[config.mk]
export PLATFORM = ihp-sg13g2
export DESIGN_NAME = mux_arb_4bit_2ch
export DESIGN_NICKNAME = d
export VERILOG_FILES = /design/src/rtl/mux_arb_4bit_2ch.sv
export SDC_FILE = /design/constraint.sdc
export NUM_CORES = 1
export LEC_CHECK = 0
export ABC_CLOCK_PERIOD_IN_PS = 1300
export BUFFER_PORTS_ARGS = -buffer_cell sg13g2_buf_2
export CAP_MARGIN = 20
export CORE_MARGIN = 30
export CORE_UTILIZATION = 30
export DETAILED_ROUTE_END_ITERATION = 10
export MAX_ROUTING_LAYER = Metal4
export SYNTH_ARGS = -nofsm -noshare
export SYNTH_HDL_FRONTEND = slang
export SYNTH_SLANG_ARGS = --single-unit
[constraint.sdc]
create_clock -name clk -period 1.3 [get_ports clk]
set_input_delay 0.26 -clock clk [delete_from_list [all_inputs] [get_ports clk]]
set_output_delay 0.26 -clock clk [all_outputs]
set_load 0.02 [all_outputs]
[src/rtl/mux_arb_4bit_2ch.sv]
// Two-channel round-robin arbiter feeding a registered 4-bit mux; grant one cycle after request, data one after that.
// No backpressure on y: a requester is stalled only by not holding grant, and may drop req at any cycle.
module mux_arb_4bit_2ch #(
  parameter int MAX_HOLD = 4
) (
  input  logic       clk,
  input  logic       rst,
  input  logic       req_a,
  input  logic [3:0] a,
  input  logic       req_b,
  input  logic [3:0] b,
  output logic       gnt_a,
  output logic       gnt_b,
  output logic       s,
  output logic [3:0] y,
  output logic       y_valid
);

  typedef enum logic [1:0] {IDLE, GNT_A, GNT_B} state_t;

  state_t     state, state_nxt;
  logic       last_b;
  logic [3:0] hold_cnt;
  logic       s_q;
  logic       beat;
  logic [4:0] cnt_inc;
  logic       at_limit;
  logic       enter;

  assign gnt_a = (state == GNT_A);
  assign gnt_b = (state == GNT_B);
  assign s     = s_q;

  always_comb begin
    beat      = (gnt_a && req_a) || (gnt_b && req_b);
    cnt_inc   = {1'b0, hold_cnt} + 5'd1;
    // Compare against >= so a count already saturated past the limit still yields.
    at_limit  = (cnt_inc >= 5'(MAX_HOLD));
    state_nxt = state;
    case (state)
      IDLE: begin
        if (req_a && req_b) state_nxt = last_b ? GNT_A : GNT_B;
        else if (req_a)     state_nxt = GNT_A;
        else if (req_b)     state_nxt = GNT_B;
      end
      GNT_A: begin
        if (!req_a)                 state_nxt = req_b ? GNT_B : IDLE;
        else if (req_b && at_limit) state_nxt = GNT_B;
      end
      GNT_B: begin
        if (!req_b)                 state_nxt = req_a ? GNT_A : IDLE;
        else if (req_a && at_limit) state_nxt = GNT_A;
      end
      default: state_nxt = IDLE;
    endcase
    enter = (state_nxt != state) && (state_nxt != IDLE);
  end

  always_ff @(posedge clk) begin
    if (rst) begin
      state    <= IDLE;
      s_q      <= 1'b0;
      y        <= 4'h0;
      y_valid  <= 1'b0;
      hold_cnt <= 4'h0;
      last_b   <= 1'b1;
    end else begin
      state <= state_nxt;
      if (enter) begin
        hold_cnt <= 4'h0;
        last_b   <= (state_nxt == GNT_B);
      end else if (beat && hold_cnt != 4'hF) begin
        hold_cnt <= hold_cnt + 4'h1;
      end
      // Select tracks the owner and keeps its value while idle.
      if (state_nxt == GNT_A)      s_q <= 1'b0;
      else if (state_nxt == GNT_B) s_q <= 1'b1;
      y_valid <= beat;
      if (beat) y <= s_q ? b : a;
    end
  end

endmodule
==> impl_results.md, run 1 <==
* Pin count of the biggest net entering global routing at 9
* Worst skew pair latency at 0.18 ns
* First-pass GRT wire length at 4377 um
* Tap cells at 0
* Worst setup EP type: flop
* Reg-to-reg startpoint: hold_cnt[1]
* CP top delay family: simple AND/OR/NAND/NOR gates
* Detailed-route DRC error count at 0
* Gr ovfl total at 0
* Number of global-route vias before repair at 742
* Period minus WS final at 1.078 ns
* Initial antenna violation count at 0
* Effective utilization at floorplan at 0.3038
* Slew @ Worst Pin at 0.2244 ns
* Number of max-cap violations at 0
* Leakage at 189.6 nW
* Clock-pin slew on the worst setup and hold paths at 0.08 ns
* Slew headroom at 0.9105
* Hold path start: rst
* Non-filler instance count after layout at 125
* Startpoint types: flop
* Compound-Gate Fraction of Synth Area at 0.1439
* Die width at 128.3 um
* Crit path buf inv count at 1
* Final period utilization at 0.8291
* Crit Path Category: flop to flop
* Area overhead of the layout relative to synthesis at 18.55%
* R2R setup slack at 0.22 ns
* Final HPWL DP at 2266 um
* Area share of and/or/nand/nor cells after synthesis at 0.2983
* Via-per-instance ratio at 5.616
* Mapped Area at 1399 um2
* Post-synthesis cell type count at 24
* Gate Count Post-Synth at 89
* Outcome: finished clean
* Initial DRC count at 84
* Num rows at 18
* Hold Path Stages at 2
* CP peak stage delay at 0.24 ns
* Vias at 702
* Post-DR wirelength/cell at 21.98 um
* Die Y at 128.3 um
* Final Worst Setup Slack at 0.2222 ns
* Metal3 wire length at 1362 um
* Worst path depth at 5
* P per Cell Area at 487.8 nW/um2
* Worst EP required at 1.37 ns
* Slew Viols, Final at 0
* Dpl ws at 0.1624 ns
* Diodes inserted at 0
* CTS sink cnt at 13
* Number of buffers created by CTS at 3
* Prevailing post-synth register cell: dfrbpq_1
* Layout net count at 138
* H-tree depth at 1
* GRT Overall Usage at 0.03338
* VDD IR max at 2408 uV
* Clock Skews at 0.002892 ns
* CORE AREA at 4605 um2
* DP Cell Count at 120
* Die Footprint at 16460 um2
* Detailed Route WL at 2747 um
* Worst reg-to-reg path cell count at 5
* Slowest-stage cell, CP: dfrbpq_1
* Peak Freq at 927.8 MHz
* Antenna-violating nets left at 0
* Setup TNS at 0 ns
* WHS at 0.2373 ns
* Pre-antenna DRT Iters at 4
* Xor/xnor share of the synthesized area at 0
* Reg-to-Reg End: hold_cnt[2]
* CTS tree: built
* Final setup vio count at 0
* Worst Hold End: state[0]
* # IOs at 20
* Share of cells above drive strength 1 at 0.1920
* Root Buffer: buf_2
* RSZ-0062 raised after global routing: no
* Final Hold Vio Count at 0
* Register area share after synthesis at 0.4553
* Worst hold path class: input port to flop
* CP Max Fanout at 6
* Metal4 WL at 36 um
* Max-fanout violation count at 0
* Fin util at 0.3601
* CP Cell Sequence: nand2_1 -> nand4_1 -> a221oi_1 -> buf_2 -> and3_1
* Register bit total from synthesis at 13
* Critical Path AT at 1.15 ns
* DRT Metal2 WL at 1348 um
* Yosys warnings at 1
* Clock Path Buffers at 2
* Largest family of logic cells by synthesized area: simple AND/OR/NAND/NOR gates
* Port bufs at 19
* Routability congestion estimate at 0.6672
* Syn Area/Cell at 15.72 um2
* Multiplexer share of the synthesized area at 0.01297
[sequential cells by signal, indices dropped and copies added (netlist names)]
name,flops
y,4
s,1
y_valid,1
state,2
hold_cnt,4
last_b,1
[worst max-delay path by stage]
stage / endpoint / slack [ns] / from
finish: hold_cnt[2] / 0.22 / hold_cnt[1]
global route: hold_cnt[3] / 0.07 / hold_cnt[2]
CTS: hold_cnt[2] / 0.14 / hold_cnt[2]
detailed placement: hold_cnt[2] / 0.16 / hold_cnt[2]
global placement: hold_cnt[1] / 0.22 / req_a
floorplan: hold_cnt[1] / 0.33 / state[1]
[cells in the final DEF (no fill, tap or decap)]
cell / netlist / layout
nor2b_1: 11 / 11
buf_1: 2 / 6
nor3_1: 4 / 4
nor2_2: 1 / 1
mux2_1: 1 / 1
nand4_1: 2 / 2
a21oi_1: 3 / 3
a221oi_1: 8 / 8
a22oi_1: 1 / 1
nand3b_1: 3 / 3
nor2_1: 8 / 8
and3_1: 3 / 3
tiehi: 1 / 13
nand2_1: 7 / 7
and2_1: 4 / 4
inv_1: 6 / 7
o21ai_1: 1 / 1
nand2b_1: 1 / 1
a21o_1: 3 / 3
buf_2: 1 / 23
nand3_1: 2 / 2
dfrbpq_1: 13 / 13
[per-stage QoR]
stage / total power (W) / instance area, um2
floorplan: 0.0006531 / 1486
global placement: 0.0006832 / 1617
detailed placement: 0.0006842 / 1617
CTS: 0.0008120 / 1649
global route: 0.0008391 / 1658
finish: 0.0008090 / 1658
[repair_timing]
item                       CTS  global route
setup endpoints to repair    0             1
setup buffers                0             1
hold buffers                 0             0
resized for setup            0             0
[synthesized netlist by cell type (3+ instances only)]
| cell type | instances | area (um2) |
|---|---|---|
| nor3_1 | 4 | 36.29 |
| dfrbpq_1 | 13 | 636.9 |
| nand3b_1 | 3 | 38.10 |
| a21o_1 | 3 | 38.10 |
| nand2_1 | 7 | 50.80 |
| and3_1 | 3 | 38.10 |
| inv_1 | 6 | 32.66 |
| nor2b_1 | 11 | 99.79 |
| and2_1 | 4 | 36.29 |
| nor2_1 | 8 | 58.06 |
| a21oi_1 | 3 | 27.22 |
| a221oi_1 | 8 | 116.1 |
[worst reg2reg max path, stage delays in order, from the launching register on]
cell,delay [ns]
dfrbpq_1,0.24
nand2_1,0.12
nand4_1,0.18
a221oi_1,0.19
buf_2,0.13
and3_1,0.11
[routing by layer]
layer / share of wire / vias to the layer above / global-route usage
Metal1: - / 378 / -
Metal2: 0.49 / 318 / 0.05573
Metal3: 0.50 / 6 / 0.04190
Metal4: 0.013 / 0 / 0
Metal5: 0 / - / -
[where the power goes]
| part | switching, W | total [W] | internal [W] |
|---|---|---|---|
| combinational | 0.0000570 | 0.000105 | 0.0000480 |
| sequential | 0.00000897 | 0.000568 | 0.000559 |
| clock | 0.0000873 | 0.000136 | 0.0000489 |
| total | 0.000153 | 0.000809 | 0.000655 |
[cells by family (layout without fill, tap and decap cells)]
logic type	after synthesis	count (layout)
and+or+nand+nor	46	46
buffers and inverters	12	36
other	1	13
DFF	13	13
muxes	1	1
AOI/OAI and AO/OA	16	16
[cell type report]
cell class / instances / area [um2]
Multi-Input combinational cell: 63 / 636.9
Sequential cell: 13 / 636.9
Timing Repair Buffer: 26 / 225.0
Inverter: 6 / 32.66
Clock buffer: 3 / 27.22
Fill cell: 306 / 2947
Clock inverter: 1 / 5.443
Tie cell: 13 / 94.35
(Power assumes the default switching activity.)
==> inputs of run 2 (changes only) <==
--- a/config.mk
+++ b/config.mk
@@ -5,7 +5,7 @@
 export SDC_FILE = /design/constraint.sdc
 export NUM_CORES = 1
 export LEC_CHECK = 0
-export ABC_CLOCK_PERIOD_IN_PS = 1300
+export ABC_CLOCK_PERIOD_IN_PS = 1000
 export BUFFER_PORTS_ARGS = -buffer_cell sg13g2_buf_2
 export CAP_MARGIN = 20
 export CORE_MARGIN = 30
==> constraint.sdc (replaced) <==
create_clock -name clk -period 1 [get_ports clk]
set_input_delay 0.2 -clock clk [delete_from_list [all_inputs] [get_ports clk]]
set_output_delay 0.2 -clock clk [all_outputs]
set_load 0.02 [all_outputs]
==> run 2 against run 1 <==
Against the previous run: the run now ends with setup timing unresolved; clock power increased by 25%; combinational power grew 46%; clock skew is 0.0059 ns higher; largest cell class unchanged; highest routed layer unchanged.
==> impl_results.md, run 2 (synthesized netlist as in run 1, its figures left out) <==
* Commonest cells after routing, fill and taps aside: 28 x buf_2, 13 x tiehi, 12 x buf_1 (was 23 x buf_2, 13 x dfrbpq_1, 13 x tiehi)
* Vias at 727 (was 702)
* Metal3 wire length at 1364 um (was 1362 um)
* Final period utilization at 1.001 (was 0.8291)
* Uppermost layer routed: Metal4 (unchanged)
* Effective utilization at floorplan at 0.3038 (unchanged)
* Routability congestion estimate at 0.6590 (was 0.6672)
* CORE AREA at 4605 um2 (unchanged)
* Number of global-route vias before repair at 729 (was 742)
* First-pass GRT wire length at 4442 um (was 4377 um)
* Die width at 128.3 um (unchanged)
* Startpoint types: flop (unchanged)
* Outcome: finished with violations (was finished clean)
* Antenna-violating nets left at 0 (unchanged)
* H-tree depth at 1 (unchanged)
* Max-fanout violation count at 0 (unchanged)
* Biggest regs: hold_cnt (4), y (4), state (2) (unchanged)
* Share of cells above drive strength 1 at 0.2847 (was 0.1920)
* RSZ-0062 raised after global routing: yes (was no)
* Critical Path AT at 1.05 ns (was 1.15 ns)
* Final Hold Vio Count at 0 (unchanged)
* Pin count of the biggest net entering global routing at 9 (unchanged)
* Layout net count at 150 (was 138)
* Port bufs at 19 (unchanged)
* Area taken by multi-input logic gates at 653.2 um2 (was 636.9 um2)
* Root Buffer: buf_2 (unchanged)
* Slew headroom at 0.9329 (was 0.9105)
* Storage element area at 645.9 um2 (was 636.9 um2)
* Area overhead of the layout relative to synthesis at 28.40% (was 18.55%)
* Worst hold path class: input port to flop (unchanged)
* DRT Metal2 WL at 1542 um (was 1348 um)
* Post-DR wirelength/cell at 21.89 um (was 21.98 um)
* GRT Overall Usage at 0.03416 (was 0.03338)
* DP Cell Count at 127 (was 120)
* Die Footprint at 16460 um2 (unchanged)
* Period minus WS final at 1.001 ns (was 1.078 ns)
* Failing checks: setup timing
* Initial DRC count at 59 (was 84)
* Final Worst Setup Slack at -0.0007031 ns (was 0.2222 ns)
* Clock Path Buffers at 2 (unchanged)
* Clock-pin slew on the worst setup and hold paths at 0.08 ns (about the same)
* CTS sink cnt at 13 (unchanged)
* Detailed-route DRC error count at 0 (unchanged)
* R2R setup slack at -0.0007 ns (was 0.22 ns)
* P per Cell Area at 593.6 nW/um2 (was 487.8 nW/um2)
* Most common cell after layout, fill and taps aside: buf_2 (unchanged)
* CTS tree: built (unchanged)
* Crit Path Category: flop to flop (unchanged)
* Non-filler instance count after layout at 137 (was 125)
* Setup TNS at -0.0007031 ns (was 0 ns)
* CP Max Fanout at 7 (was 6)
* Worst setup EP type: flop (unchanged)
* Worst skew pair latency at 0.18 ns (about the same)
* Slew Viols, Final at 0 (unchanged)
* Metal4 WL at 93 um (was 36 um)
* Slew @ Worst Pin at 0.1684 ns (was 0.2244 ns)
* Clock Skews at 0.008810 ns (was 0.002892 ns)
* Worst EP required at 1.05 ns (was 1.37 ns)
* Num rows at 18 (unchanged)
* Die Y at 128.3 um (unchanged)
* # IOs at 20 (unchanged)
* Peak Freq at 999.3 MHz (was 927.8 MHz)
* Final setup vio count at 1 (was 0)
* Number of max-cap violations at 0 (unchanged)
* Final HPWL DP at 2416 um (was 2266 um)
* Filler Cells Inserted at 296 (was 306)
* Detailed Route WL at 2999 um (was 2747 um)
* Diodes inserted at 0 (unchanged)
* Pre-antenna DRT Iters at 4 (unchanged)
* Initial antenna violation count at 0 (unchanged)
* Cts hold-fix bufs at 0 (unchanged)
* Number of buffers created by CTS at 3 (unchanged)
* Via-per-instance ratio at 5.307 (was 5.616)
* Leakage at 183.1 nW (was 189.6 nW)
* VDD IR max at 1718 uV (was 2408 uV)
* Tap cells at 0 (unchanged)
* Gr ovfl total at 0 (unchanged)
==> run 2: cell types whose count changed in the layout (fill, tap and decap cells not counted), moves of 2 or more <==
cell,previous run,this run
buf_1,6,12
buf_2,23,28
dfrbpq_1,13,8
dfrbpq_2,0,5
nor2b_1,11,9
nor2b_2,0,2
==> run 2: layout make-up <==
| cell class | instances | area share |
|---|---|---|
| sequential | 13 | 0.3596 |
| multi-input combinational | 63 | 0.3636 |
| inverter | 6 | 0.01818 |
| tie | 13 | 0.05253 |
| clock buffer | 3 | 0.01515 |
| timing repair buffer | 38 | 0.1879 |
| clock inverter | 1 | 0.003030 |
==> run 2: metal layers <==
layer,vias to the layer above,GRT usage
Metal5,-,-
Metal3,22,0.03969
Metal4,0,0
Metal1,400,-
Metal2,305,0.06116
==> run 2: power by group <==
group | switching, W | total [W] | internal [W]
registers | 0.0000137 | 0.000743 | 0.000730
logic | 0.0000788 | 0.000153 | 0.0000738
clock network | 0.000107 | 0.000170 | 0.0000634
==> run 2: repair_timing <==
item                                    in CTS  in global routing
resized for setup                            4                 12
setup buffers                                1                  5
endpoints found under the hold margin        0                  0
endpoints found under the setup margin       6                  8
pin swaps                                    1                  7
==> run 2: final timing paths <==
kind	startpoint	to	cells after the start
max	state[0]	s	5
min	rst	y_valid	2
max reg2reg	state[0]	s	5
min reg2reg	y[2]	y[2]	2
==> run 2: stage by stage <==
step / util / worst slack, ns / area [um2] / hold slack [ns] / total power [W]
after global placement: 0.3625 / 0.02421 / 1669 / 0.3025 / 0.0008921
after CTS: 0.3731 / 0.004909 / 1718 / 0.1801 / 0.001068
final: 0.3901 / -0.0007031 / 1796 / 0.1829 / 0.001066
after floorplan: - / 0.02544 / 1486 / 0.2832 / 0.0008490
after detailed placement: 0.3625 / -0.009687 / 1669 / 0.3045 / 0.0008954
after global routing: 0.3901 / -0.07788 / 1796 / 0.1780 / 0.001112
==> run 2: worst max-delay path, cell delays in order, from the launching register on <==
cell      delay (ns)
dfrbpq_2        0.25
buf_2           0.11
nor2b_1         0.05
a221oi_1        0.16
nand3_1         0.16
a221oi_1        0.14
==> inputs of run 3 (changes only) <==
--- a/config.mk
+++ b/config.mk
@@ -8,9 +8,9 @@
 export ABC_CLOCK_PERIOD_IN_PS = 1000
 export BUFFER_PORTS_ARGS = -buffer_cell sg13g2_buf_2
 export CAP_MARGIN = 20
-export CORE_MARGIN = 30
-export CORE_UTILIZATION = 30
+export CORE_AREA = 30 30 93 96
 export DETAILED_ROUTE_END_ITERATION = 10
+export DIE_AREA = 0 0 123 126
 export MAX_ROUTING_LAYER = Metal4
 export SYNTH_ARGS = -nofsm -noshare
 export SYNTH_HDL_FRONTEND = slang
==> run 3 against run 2 <==
Against the previous run: the flow now finishes without violations; final area shrank 0.20%; global-route usage grew 0.15 points; total power grew 0.47%; sequential power is essentially flat; first-iteration DRC count shrank 39%; critical path depth is the same; non-clock buffer count grew 1; via count shrank 0.41%; combinational power is essentially flat; critical endpoint is now hold_cnt[2]; largest cell class unchanged; largest power group unchanged; highest routed layer unchanged.
==> impl_results.md, run 3 (synthesized netlist as in run 1, its figures left out) <==
* Outcome: finished clean (was finished with violations)
* Die width at 123 um (was 128.3 um)
* Peak Freq at 1039 MHz (was 999.3 MHz)
* Setup TNS at 0 ns (was -0.0007031 ns)
* Startpoint types: flop (unchanged)
* CP Cell Sequence: nor2_2 -> nand4_1 -> a221oi_1 -> buf_2 -> and3_1 (was buf_2 -> nor2b_1 -> a221oi_1 -> nand3_1 -> a221oi_1)
* Worst hold path class: input port to flop (unchanged)
* Final Hold Vio Count at 0 (unchanged)
* Slew Viols, Final at 0 (unchanged)
* Final period utilization at 0.9626 (was 1.001)
* Num rows at 17 (was 18)
* Number of buffers created by CTS at 3 (unchanged)
* Filler Cells Inserted at 250 (was 296)
* CP peak stage delay at 0.22 ns (was 0.25 ns)
* GRT Overall Usage at 0.03565 (was 0.03416)
* VDD IR max at 3262 uV (was 1718 uV)
* Final Cell Area at 1793 um2 (was 1796 um2)
* Leakage at 145.7 nW (was 183.1 nW)
* Commonest cells after routing, fill and taps aside: 27 x buf_2, 14 x buf_1, 13 x tiehi (was 28 x buf_2, 13 x tiehi, 12 x buf_1)
* Slowest-stage cell, CP: dfrbpq_1 (was dfrbpq_2)
* CORE AREA at 4010 um2 (was 4605 um2)
* CP Max Fanout at 5 (was 7)
* Biggest regs: hold_cnt (4), y (4), state (2) (unchanged)
* Effective utilization at floorplan at 0.3489 (was 0.3038)
* Via-per-instance ratio at 5.246 (was 5.307)
* Worst skew pair latency at 0.18 ns (about the same)
* Clock Skews at 0.01062 ns (was 0.008810 ns)
* Most common cell after layout, fill and taps aside: buf_2 (unchanged)
* Gr ovfl total at 0 (unchanged)
* Period minus WS final at 0.9626 ns (was 1.001 ns)
* Worst EP required at 1.06 ns (was 1.05 ns)
* CTS sink cnt at 13 (unchanged)
* # IOs at 20 (unchanged)
* Die Footprint at 15500 um2 (was 16460 um2)
* Final setup vio count at 0 (was 1)
* Detailed Route WL at 2872 um (was 2999 um)
* Pin count of the biggest net entering global routing at 9 (unchanged)
* Routability congestion estimate at 0.6913 (was 0.6590)
* Metal4 WL at 57 um (was 93 um)
* CTS tree: built (unchanged)
* Initial antenna violation count at 0 (unchanged)
* Final HPWL DP at 2347 um (was 2416 um)
* Detailed-route DRC error count at 0 (unchanged)
* Port bufs at 19 (unchanged)
* Post-DR wirelength/cell at 20.81 um (was 21.89 um)
* Metal3 wire length at 1456 um (was 1364 um)
* Worst setup EP type: flop (unchanged)
* Area taken by multi-input logic gates at 649.6 um2 (was 653.2 um2)
* Max-fanout violation count at 0 (unchanged)
* Initial DRC count at 36 (was 59)
* First-pass GRT wire length at 4341 um (was 4442 um)
* Critical Path AT at 1.02 ns (was 1.05 ns)
* Non-filler instance count after layout at 138 (was 137)
* Diodes inserted at 0 (unchanged)
* Area overhead of the layout relative to synthesis at 28.15% (was 28.40%)
* DP Cell Count at 131 (was 127)
* Clock Path Buffers at 2 (unchanged)
* Antenna-violating nets left at 0 (unchanged)
* P per Cell Area at 597.6 nW/um2 (was 593.6 nW/um2)
* Share of cells above drive strength 1 at 0.2464 (was 0.2847)
* DRT Metal2 WL at 1357 um (was 1542 um)
* Slew @ Worst Pin at 0.1610 ns (was 0.1684 ns)
* Slew headroom at 0.9358 (was 0.9329)
* Pre-antenna DRT Iters at 4 (unchanged)
* Vias at 724 (was 727)
* Storage element area at 640.5 um2 (was 645.9 um2)
* Layout net count at 151 (was 150)
* RSZ-0062 raised after global routing: yes (unchanged)
* Number of max-cap violations at 0 (unchanged)
* Crit Path Category: flop to flop (unchanged)
* Placed Instance Area at 1696 um2 (was 1669 um2)
* Tap cells at 0 (unchanged)
* Root Buffer: buf_2 (unchanged)
* Number of global-route vias before repair at 701 (was 729)
* Die Y at 126 um (was 128.3 um)
* H-tree depth at 1 (unchanged)
* Clock-pin slew on the worst setup and hold paths at 0.08 ns (about the same)
==> run 3: layout make-up <==
| type | count | area share |
|---|---|---|
| inverters | 6 | 0.01822 |
| tie cells | 13 | 0.05263 |
| repair buffers | 39 | 0.1913 |
| multi-input cells | 63 | 0.3623 |
| flip-flops and latches | 13 | 0.3573 |
| clock buffers | 3 | 0.01518 |
| clock inverters | 1 | 0.003036 |
==> run 3: power breakdown <==
group / switching [W] / internal, W
clock network: 0.000110 / 0.0000635
logic: 0.0000798 / 0.0000764
registers: 0.0000129 / 0.000729
==> run 3: layer usage <==
layer	track usage	share of wire	vias up
Metal1	-	-	402
Metal2	0.05677	0.47	311
Metal3	0.04660	0.51	11
Metal4	0	0.020	0
Metal5	-	0	-
==> run 3: repair_timing <==
action	CTS	global route
hold buffers	0	0
setup buffers	0	3
pin swaps	0	4
gates resized for setup	3	9
setup endpoints to repair	5	12
==> run 3: per-stage QoR <==
stage               total power (W)    util  hold WS, ns  setup slack [ns]
floorplan                 0.0008490       -       0.2832           0.02544
finish                     0.001071  0.4471       0.2515           0.03743
global placement          0.0008957  0.4231       0.3046           0.03040
CTS                        0.001068  0.4335       0.2491         0.0009777
global route               0.001118  0.4471       0.2307          -0.02297
detailed placement        0.0008979  0.4231       0.3032         -0.007649
==> run 3: worst paths after layout <==
check | from | to | slack [ns] | cells after the start
worst min register to register | y[1] | y[1] | 0.32 | 2
worst max-delay path | hold_cnt[3] | hold_cnt[2] | 0.04 | 5
worst min-delay path | b[1] | y[1] | 0.25 | 3
worst max register to register | hold_cnt[3] | hold_cnt[2] | 0.04 | 5
==> run 3: worst max-delay path, delay by kind of cell, from the launching register on <==
family | cells | cell delay (ns)
compound gates | 1 | 0.17
flops | 1 | 0.22
simple gates | 3 | 0.34
buf+inv | 1 | 0.13
